==> src/rtl/impact_array_sequencer_pkg.sv <==
// Shared FSM state type and width helpers for the IMPACT array sequencer.
package impact_pkg;

  typedef enum logic [1:0] {
    ST_IDLE   = 2'd0,
    ST_PRECHG = 2'd1,
    ST_ACCESS = 2'd2,
    ST_RESP   = 2'd3
  } seq_state_t;

  // Byte lanes in a data word.
  function automatic int calc_nl(input int data_w);
    return data_w / 8;
  endfunction

  // Select width for n choices, never narrower than one bit.
  function automatic int calc_sel_w(input int n);
    return (n <= 1) ? 1 : $clog2(n);
  endfunction

endpackage

==> src/rtl/impact_array_sequencer_phase_timer.sv <==
// Loadable down-counter for phase timing; done is high while the count is zero.
module impact_phase_timer #(
  parameter int CNT_W = 2
) (
  input  logic             clk,
  input  logic             rst,
  input  logic             load,
  input  logic [CNT_W-1:0] load_val,
  input  logic             en,
  output logic             done
);

  logic [CNT_W-1:0] count;

  always_ff @(posedge clk or negedge rst) begin
    if (!rst) begin
      count <= '0;
    end else if (load) begin
      count <= load_val;
    end else if (en && (count != '0)) begin
      count <= count - CNT_W'(1);
    end
  end

  assign done = (count == '0);

endmodule

==> src/rtl/impact_array_sequencer.sv <==
// Command-driven precharge/access sequencer for the IMPACT project arrays.
// Optional IMPACT_SEQ_PERF_EN adds saturating read/write response counters.
//
// state     | meaning
// ST_IDLE   | ready for a command (cmd_ready high once out of reset)
// ST_PRECHG | bitline precharge for PRECHG_CYC cycles
// ST_ACCESS | wordline on with read sense or write drive for ACC_CYC cycles
// ST_RESP   | response held on rsp_* until rsp_ready
module impact_array_sequencer
  import impact_pkg::*;
#(
  parameter  int DATA_W     = 8,
  parameter  int ADDR_W     = 4,
  parameter  int N_PROJ     = 4,
  parameter  int PRECHG_CYC = 2,
  parameter  int ACC_CYC    = 2,
  localparam int NL         = calc_nl(DATA_W),
  localparam int PSEL_W     = calc_sel_w(N_PROJ),
  localparam int BSEL_W     = calc_sel_w(NL)
) (
  input  logic              clk,
  input  logic              rst,
  input  logic              cmd_valid,
  output logic              cmd_ready,
  input  logic              cmd_we,
  input  logic [ADDR_W-1:0] cmd_addr,
  input  logic [PSEL_W-1:0] cmd_proj,
  input  logic              cmd_byte_mode,
  input  logic [BSEL_W-1:0] cmd_byte_sel,
  input  logic              cmd_trunc,
  input  logic [DATA_W-1:0] cmd_wdata,
  output logic              rsp_valid,
  input  logic              rsp_ready,
  output logic [DATA_W-1:0] rsp_rdata,
  output logic              precharge,
  output logic              wl_en,
  output logic [ADDR_W-1:0] wl_addr,
  output logic              read_en,
  output logic [NL-1:0]     write_en,
  output logic              din_en,
  output logic [PSEL_W-1:0] proj_sel,
  output logic [DATA_W-1:0] array_din,
  input  logic [DATA_W-1:0] array_dout,
  output logic              busy,
  output logic              done_irq
`ifdef IMPACT_SEQ_PERF_EN
  ,
  output logic [15:0]       rd_count,
  output logic [15:0]       wr_count
`endif
);

  localparam int PH_MAX = (PRECHG_CYC > ACC_CYC) ? PRECHG_CYC : ACC_CYC;
  localparam int CNT_W  = calc_sel_w(PH_MAX);
  localparam logic [CNT_W-1:0] PRECHG_LD = CNT_W'(PRECHG_CYC - 1);
  localparam logic [CNT_W-1:0] ACC_LD    = CNT_W'(ACC_CYC - 1);

  seq_state_t        state;
  logic              armed;
  logic              we_q;
  logic              byte_mode_q;
  logic              trunc_q;
  logic [BSEL_W-1:0] byte_sel_q;
  logic              accept;
  logic              phase_done;
  logic              timer_load;
  logic              timer_en;
  logic [CNT_W-1:0]  timer_val;
  logic [NL-1:0]     lane_mask;
  logic [DATA_W-1:0] shaped;

  // armed keeps cmd_ready low while reset is asserted and until the first clock after release.
  assign cmd_ready  = armed && (state == ST_IDLE);
  assign accept     = cmd_valid && cmd_ready;
  assign timer_load = accept || ((state == ST_PRECHG) && phase_done);
  assign timer_val  = accept ? PRECHG_LD : ACC_LD;
  assign timer_en   = (state == ST_PRECHG) || (state == ST_ACCESS);

  impact_phase_timer #(.CNT_W(CNT_W)) u_phase_timer (
    .clk      (clk),
    .rst      (rst),
    .load     (timer_load),
    .load_val (timer_val),
    .en       (timer_en),
    .done     (phase_done)
  );

  // An out-of-range lane select matches no lane, so nothing is written or returned.
  always_comb begin
    lane_mask = '0;
    shaped    = '0;
    if (!byte_mode_q) begin
      lane_mask = '1;
      shaped    = array_dout;
    end else begin
      for (int i = 0; i < NL; i++) begin
        if (byte_sel_q == BSEL_W'(i)) begin
          lane_mask[i] = 1'b1;
          shaped[7:0]  = array_dout[i*8 +: 8];
        end
      end
    end
    if (trunc_q) begin
      for (int i = 0; i < NL; i++) begin
        shaped[i*8+4 +: 4] = 4'h0;
      end
    end
  end

  always_ff @(posedge clk or negedge rst) begin
    if (!rst) begin
      state       <= ST_IDLE;
      armed       <= 1'b0;
      we_q        <= 1'b0;
      byte_mode_q <= 1'b0;
      byte_sel_q  <= '0;
      trunc_q     <= 1'b0;
      wl_addr     <= '0;
      proj_sel    <= '0;
      array_din   <= '0;
      rsp_rdata   <= '0;
    end else begin
      armed <= 1'b1;
      case (state)
        ST_IDLE: begin
          if (accept) begin
            we_q        <= cmd_we;
            byte_mode_q <= cmd_byte_mode;
            byte_sel_q  <= cmd_byte_sel;
            trunc_q     <= cmd_trunc;
            wl_addr     <= cmd_addr;
            proj_sel    <= cmd_proj;
            array_din   <= cmd_wdata;
            state       <= ST_PRECHG;
          end
        end
        ST_PRECHG: begin
          if (phase_done) state <= ST_ACCESS;
        end
        ST_ACCESS: begin
          if (phase_done) begin
            rsp_rdata <= we_q ? '0 : shaped;
            state     <= ST_RESP;
          end
        end
        ST_RESP: begin
          if (rsp_ready) state <= ST_IDLE;
        end
        default: state <= ST_IDLE;
      endcase
    end
  end

  assign precharge = (state == ST_PRECHG);
  assign wl_en     = (state == ST_ACCESS);
  assign read_en   = (state == ST_ACCESS) && !we_q;
  assign din_en    = (state == ST_ACCESS) && we_q;
  assign write_en  = din_en ? lane_mask : '0;
  assign rsp_valid = (state == ST_RESP);
  assign busy      = (state != ST_IDLE);
  assign done_irq  = rsp_valid && rsp_ready;

`ifdef IMPACT_SEQ_PERF_EN
  always_ff @(posedge clk or negedge rst) begin
    if (!rst) begin
      rd_count <= '0;
      wr_count <= '0;
    end else if (done_irq) begin
      if (we_q) begin
        if (wr_count != 16'hFFFF) wr_count <= wr_count + 16'd1;
      end else begin
        if (rd_count != 16'hFFFF) rd_count <= rd_count + 16'd1;
      end
    end
  end
`endif

endmodule

==> config.mk <==
export PLATFORM = ihp-sg13g2
export DESIGN_NAME = impact_array_sequencer
export DESIGN_NICKNAME = d
export VERILOG_FILES = /design/src/rtl/impact_array_sequencer_pkg.sv /design/src/rtl/impact_array_sequencer_phase_timer.sv /design/src/rtl/impact_array_sequencer.sv
export SDC_FILE = /design/constraint.sdc
export NUM_CORES = 1
export LEC_CHECK = 0
export BUFFER_PORTS_ARGS = -buffer_cell sg13g2_buf_2
export CORE_MARGIN = 35
export CORE_UTILIZATION = 48
export CTS_CLUSTER_DIAMETER = 150
export DETAILED_ROUTE_END_ITERATION = 16
export PLACE_DENSITY = 0.89
export SKIP_CTS_REPAIR_TIMING = 1
export SLEW_MARGIN = 10
export SYNTH_ARGS = -nofsm -noshare
export SYNTH_HDL_FRONTEND = slang
export SYNTH_SLANG_ARGS = --single-unit
==> constraint.sdc <==
create_clock -name clk -period 1 [get_ports clk]
set_input_delay 0.25 -clock clk [delete_from_list [all_inputs] [get_ports clk]]
set_output_delay 0.25 -clock clk [all_outputs]
set_load 0.03 [all_outputs]
## After elaboration in Yosys (flattened, before gate mapping)

Index checks and enable logic that the tools add are counted.

- Bits in writable memories: 0
- Bits of input ports: 30
- Memories: 0
- Bits in latches: 0
- Flip-flop bits (word level): 30
- ROM bits: 0

- Shift operators: 0
- Bitwise operators: 1
- Equality and inequality tests: 7
- Mux-type cells: 14
- Reduce and logical (&&, ||, !) cells: 16
- Multiply operators: 0
- Add/sub/neg operators: 1
- Magnitude comparators: 0
- Divide/modulo/power cells: 0

Operators by type and width:

| cell | number |
|---|---|
| $mux W8 | 3 |
| $mux W2 | 4 |
| $pmux W2 S4 | 1 |
| $logic_and A1 B1 Y1 | 7 |
| $ne A2 B2 Y1 const B | 3 |
| $mux W1 | 5 |
| $eq A2 B2 Y1 const B | 2 |
| $mux W4 | 1 |
| $reduce_and A2 Y1 | 2 |
| $reduce_and A4 Y1 | 1 |
| $reduce_bool A2 Y1 | 2 |
| $eq A2 B1 Y1 const B | 1 |
| $logic_not A2 Y1 | 1 |
| $logic_or A1 B1 Y1 | 2 |
| $ne A2 B1 Y1 const B | 1 |
| $logic_not A1 Y1 | 1 |
| $not A1 Y1 | 1 |
| $sub A1 B1 Y1 const B | 1 |

## Depth between registers and ports, before layout

- Depth after elaboration: 5
- Depth in mapped cells: 5
- Mapped depth without buffers: 4

## By module

From an unflattened synthesis, not the netlist that was laid out.

- Cell total of the unflattened synthesis: 106
- Area total of the unflattened synthesis: 2,384.1 µm²

By module, submodules not included:

| module | area each (µm²) | cells each | times used |
|---|---|---|---|
| impact_array_sequencer | 2,304.3 | 101 | 1 |
| impact_phase_timer | 79.8 | 5 | 1 |

## Worst setup path before layout

No wires, ideal clock.

- Path kind: register to output
- Start: register state[0]
- End: output write_en
- Data arrival time: 0.832 ns
- Path slack: -0.082 ns
- Cell stages (with the launch flop): 6
- Data required time: 0.750 ns
- Path through: dfrbpq_1 nand2b_1 buf_4 inv_4 and2_1 and2_1

- Cells in the longest elaborated chain, start to end: 3

Ends and longest elaborated chain:

| item | RTL line | source |
|---|---|---|
| start: declaration | impact_array_sequencer.sv:58 | `seq_state_t state;` |
| start signal: assignment | impact_array_sequencer.sv:112 | `state <= ST_IDLE;` |
| start signal: assignment | impact_array_sequencer.sv:134 | `state <= ST_PRECHG;` |
| start signal: assignment | impact_array_sequencer.sv:138 | `if (phase_done) state <= ST_ACCESS;` |
| $eq A2 B2 Y1 | -- |  |
| via wl_en | impact_array_sequencer.sv:36 | `output logic wl_en,` |
| $logic_and A1 B1 Y1 | impact_array_sequencer.sv:157 | `assign din_en = (state == ST_ACCESS) && we_q;` |
| via din_en | impact_array_sequencer.sv:40 | `output logic din_en,` |
| $mux W1 | impact_array_sequencer.sv:158 | `assign write_en = din_en ? lane_mask : '0;` |
| end: declaration | impact_array_sequencer.sv:39 | `output logic [NL-1:0] write_en,` |

The timed path passes the listed nets, and every way through them passes these cells.

## Worst setup path in the final report

- Start: register state[0]
- End: output write_en

- Cells in the longest elaborated chain, start to end: 3

Ends and longest elaborated chain:

| item | RTL line |
|---|---|
| $eq A2 B2 Y1 | impact_array_sequencer.sv:157 |
| $logic_and A1 B1 Y1 | impact_array_sequencer.sv:157 |
| $mux W1 | impact_array_sequencer.sv:158 |

Every way passes these cells.

==> results_dict.tcl <==
set metrics [dict create \
    gp_routability_congestion 0.525 \
    ios 61 \
    timing.slew.headroom_pct 90.7 \
    yosys.area.top_type "dfrbpq_1" \
    power_mw 5.35 \
    dp_hpwl_mm 5.25 \
    synth-seq-cells 30 \
    fin_ws_ns -0.132 \
    synth.area.top_cells "dfrbpq_1, mux2_1, o21ai_1, nand3b_1, buf_8" \
    rsz0062_at_grt "true" \
    first_iter_violations 61 \
    setup_viol 7 \
    critPathTopFamily "simple AND/OR/NAND/NOR gates" \
    crit_fanout 3 \
    final_layout_size_suffix_gt1_share_pct 46.6 \
    worstMarginPinSlew_ns 0.234 \
    cp.depth 5 \
    crit_type "reg -> out" \
    synth_commonest_cells "dfrbpq_1, mux2_1, o21ai_1" \
    final_hold_viol_count 0 \
    drcViolationCount 0 \
    grt_pass1_vias 1048 \
    grt_first_pass_wirelength_mm 8.52 \
    dpl_worst_slack_ns 0.0590 \
    core_area_sq_mm 0.00447 \
    antenna_cells 0 \
    holdPathStages 3 \
    numPortBuffers 60 \
    cp_slowest_cell "dfrbpq_2" \
    max_stage_delay_ns 0.20 \
    synth_warnings 1 \
    grt_max_degree 9 \
    cts_made_buffers 9 \
    drv_slew 0 \
    path_clk_slew_ns 0.03 \
    start_util_pct 52.3 \
    dieArea_sq_mm 0.0195 \
    finalSetupTns_ns -0.482 \
    min_period_ns 1.13 \
    synth_cell_type_count 24 \
    min_from "array_dout[3]" \
    vias_per_cell 5.84 \
    grt_overflow_total 0 \
    reg2regPathDepth 5 \
    htreeDepth 3 \
    rr_startpoint "state[1]$_DFFE_PN0P_" \
    fp-row-count 17 \
    crit_path_start_kind "flop" \
    violations "negative setup slack" \
    vdd.ir_drop.worst_mv 14.2 \
    maxClockFrequency_mhz 883 \
    grt_use_total_pct 4.31 \
    die_w_um 140 \
    rrSetupSlack_ns 0.03 \
    n_tap_cell 0 \
    area_growth_pct 38.7 \
    p_leak_nw 108 \
    detail-route-antenna-nets 0 \
    cts.sinks 30 \
    cts_root_buffer "buf_4" \
    powerDensity_mw_per_mm2 1650 \
    syn-num-nets 132 \
    synthesis.area_sq_mm 0.00234 \
    status "finished with violations" \
    firstDrtPassIters 4 \
    cts_buffer_depth 2 \
    clk_latency_ns 0.22 \
    finalWirelength_mm 6.56 \
    worstPathRequired_ns 0.75 \
    die_h_um 140 \
    antenna_found_initial 0 \
    finalCritPeriodShare_pct 113 \
    fin_skew_ns 0.00597 \
    final_cells 191 \
    cpMostUsedCell "and2_2" \
    synth_top_area_share_pct 62.9 \
    min_path_type "in -> reg" \
    path_cells "nand2b_2 > inv_4 > and2_2 > and2_2 > buf_8" \
    nets 216 \
    synthCells 102 \
    dr_total_vias 1115 \
    cp.arrival_ns 0.88 \
    wl_per_cell_um 34.3 \
    drv_cap 0 \
    cts_tree "done" \
    ys_seq_area_share_pct 62.9 \
    place_inst 170 \
    drv_fanout 0 \
    path_buf_inv 2 \
    synthFlopType "dfrbpq_1" \
    yosysMostFrequentCell "dfrbpq_1" \
    final_core_util_pct 72.5 \
    min_to "rsp_rdata[3]$_DFFE_PN0P_" \
    syn_avg_cell_area_sq_um 22.9 \
    r2r_end "wl_addr[2]$_DFFE_PN0P_" \
    end_kind "primary output" \
]
## registers in the layout (all words and copies together), names as in the netlist
register,flops
armed,1
array_din,8
byte_mode_q,1
byte_sel_q,1
proj_sel,2
rsp_rdata,8
state,2
trunc_q,1
u_phase_timer.count,1
we_q,1
wl_addr,4
## cell usage in the layout (no fill, tap or decap), types with 2 or more instances in the layout
cell / synthesis / layout
buf_2: 1 / 59
dfrbpq_1: 30 / 28
mux2_1: 18 / 18
o21ai_1: 16 / 16
buf_1: 0 / 15
buf_4: 1 / 11
buf_8: 2 / 6
inv_1: 3 / 5
nand2_1: 5 / 5
and2_2: 0 / 4
nand3b_1: 4 / 4
nor2_1: 2 / 2
dfrbpq_2: 0 / 2
## logic make-up (layout without fill, tap and decap cells)
kind of cell    count (synthesis)  after routing  share of synthesized area (%)
compound gates                 20             20                           8.31
xor+xnor                        1              1                          0.621
buf+inv                         8             97                           4.19
flops                          30             30                           62.9
mux                            18             18                           14.0
other cells                     1              1                          0.311
simple gates                   24             24                           9.71
## worst min-delay path: cells and delay by family
kind,cells,cell delay (ns)
buffers and inverters,1,0.06
AOI/OAI and AO/OA,1,0.05
and+or+nand+nor,1,0.03
## routing by layer
metal	up-vias	wire, um	GRT usage (%)
Metal2	520	3790	11.7
Metal5	-	0	0
Metal1	550	-	-
Metal3	45	2480	6.09
Metal4	0	289	0
## stage by stage
stage | cell area, sq um | hold slack (ns)
2_1_floorplan | 2340 | 0.311
3_3_place_gp | 2920 | 0.280
3_5_place_dp | 2920 | 0.285
4_1_cts | 3090 | 0.205
5_1_grt | 3240 | 0.197
6_report | 3240 | 0.208
## final cells by class
| type | count | area, sq um |
|---|---|---|
| flip-flops and latches | 30 | 1470 |
| fillers | 177 | 1230 |
| repair buffers | 77 | 778 |
| multi-input cells | 63 | 778 |
| clock buffers | 14 | 167 |
| inverters | 4 | 27.2 |
| clock inverters | 2 | 10.9 |
| tie cells | 1 | 7.26 |
## power by group
group	switching [mW]	internal [mW]	total, mW
logic	1.17	0.893	2.06
registers	0.228	2.38	2.61
clock network	0.296	0.390	0.686
## worst max-delay path by stage
stage	start	end	slack (ns)
finish	state[0]$_DFFE_PN0P_	write_en	-0.13
global route	state[0]$_DFFE_PN0P_	write_en	-0.17
CTS	state[0]$_DFFE_PN0P_	done_irq	-0.19
detailed placement	state[1]$_DFFE_PN0P_	write_en	0.06
global placement	state[0]$_DFFE_PN0P_	done_irq	0.09
floorplan	state[0]$_DFFE_PN0P_	write_en	0.003
No activity file was read; power rests on OpenSTA's default activity.
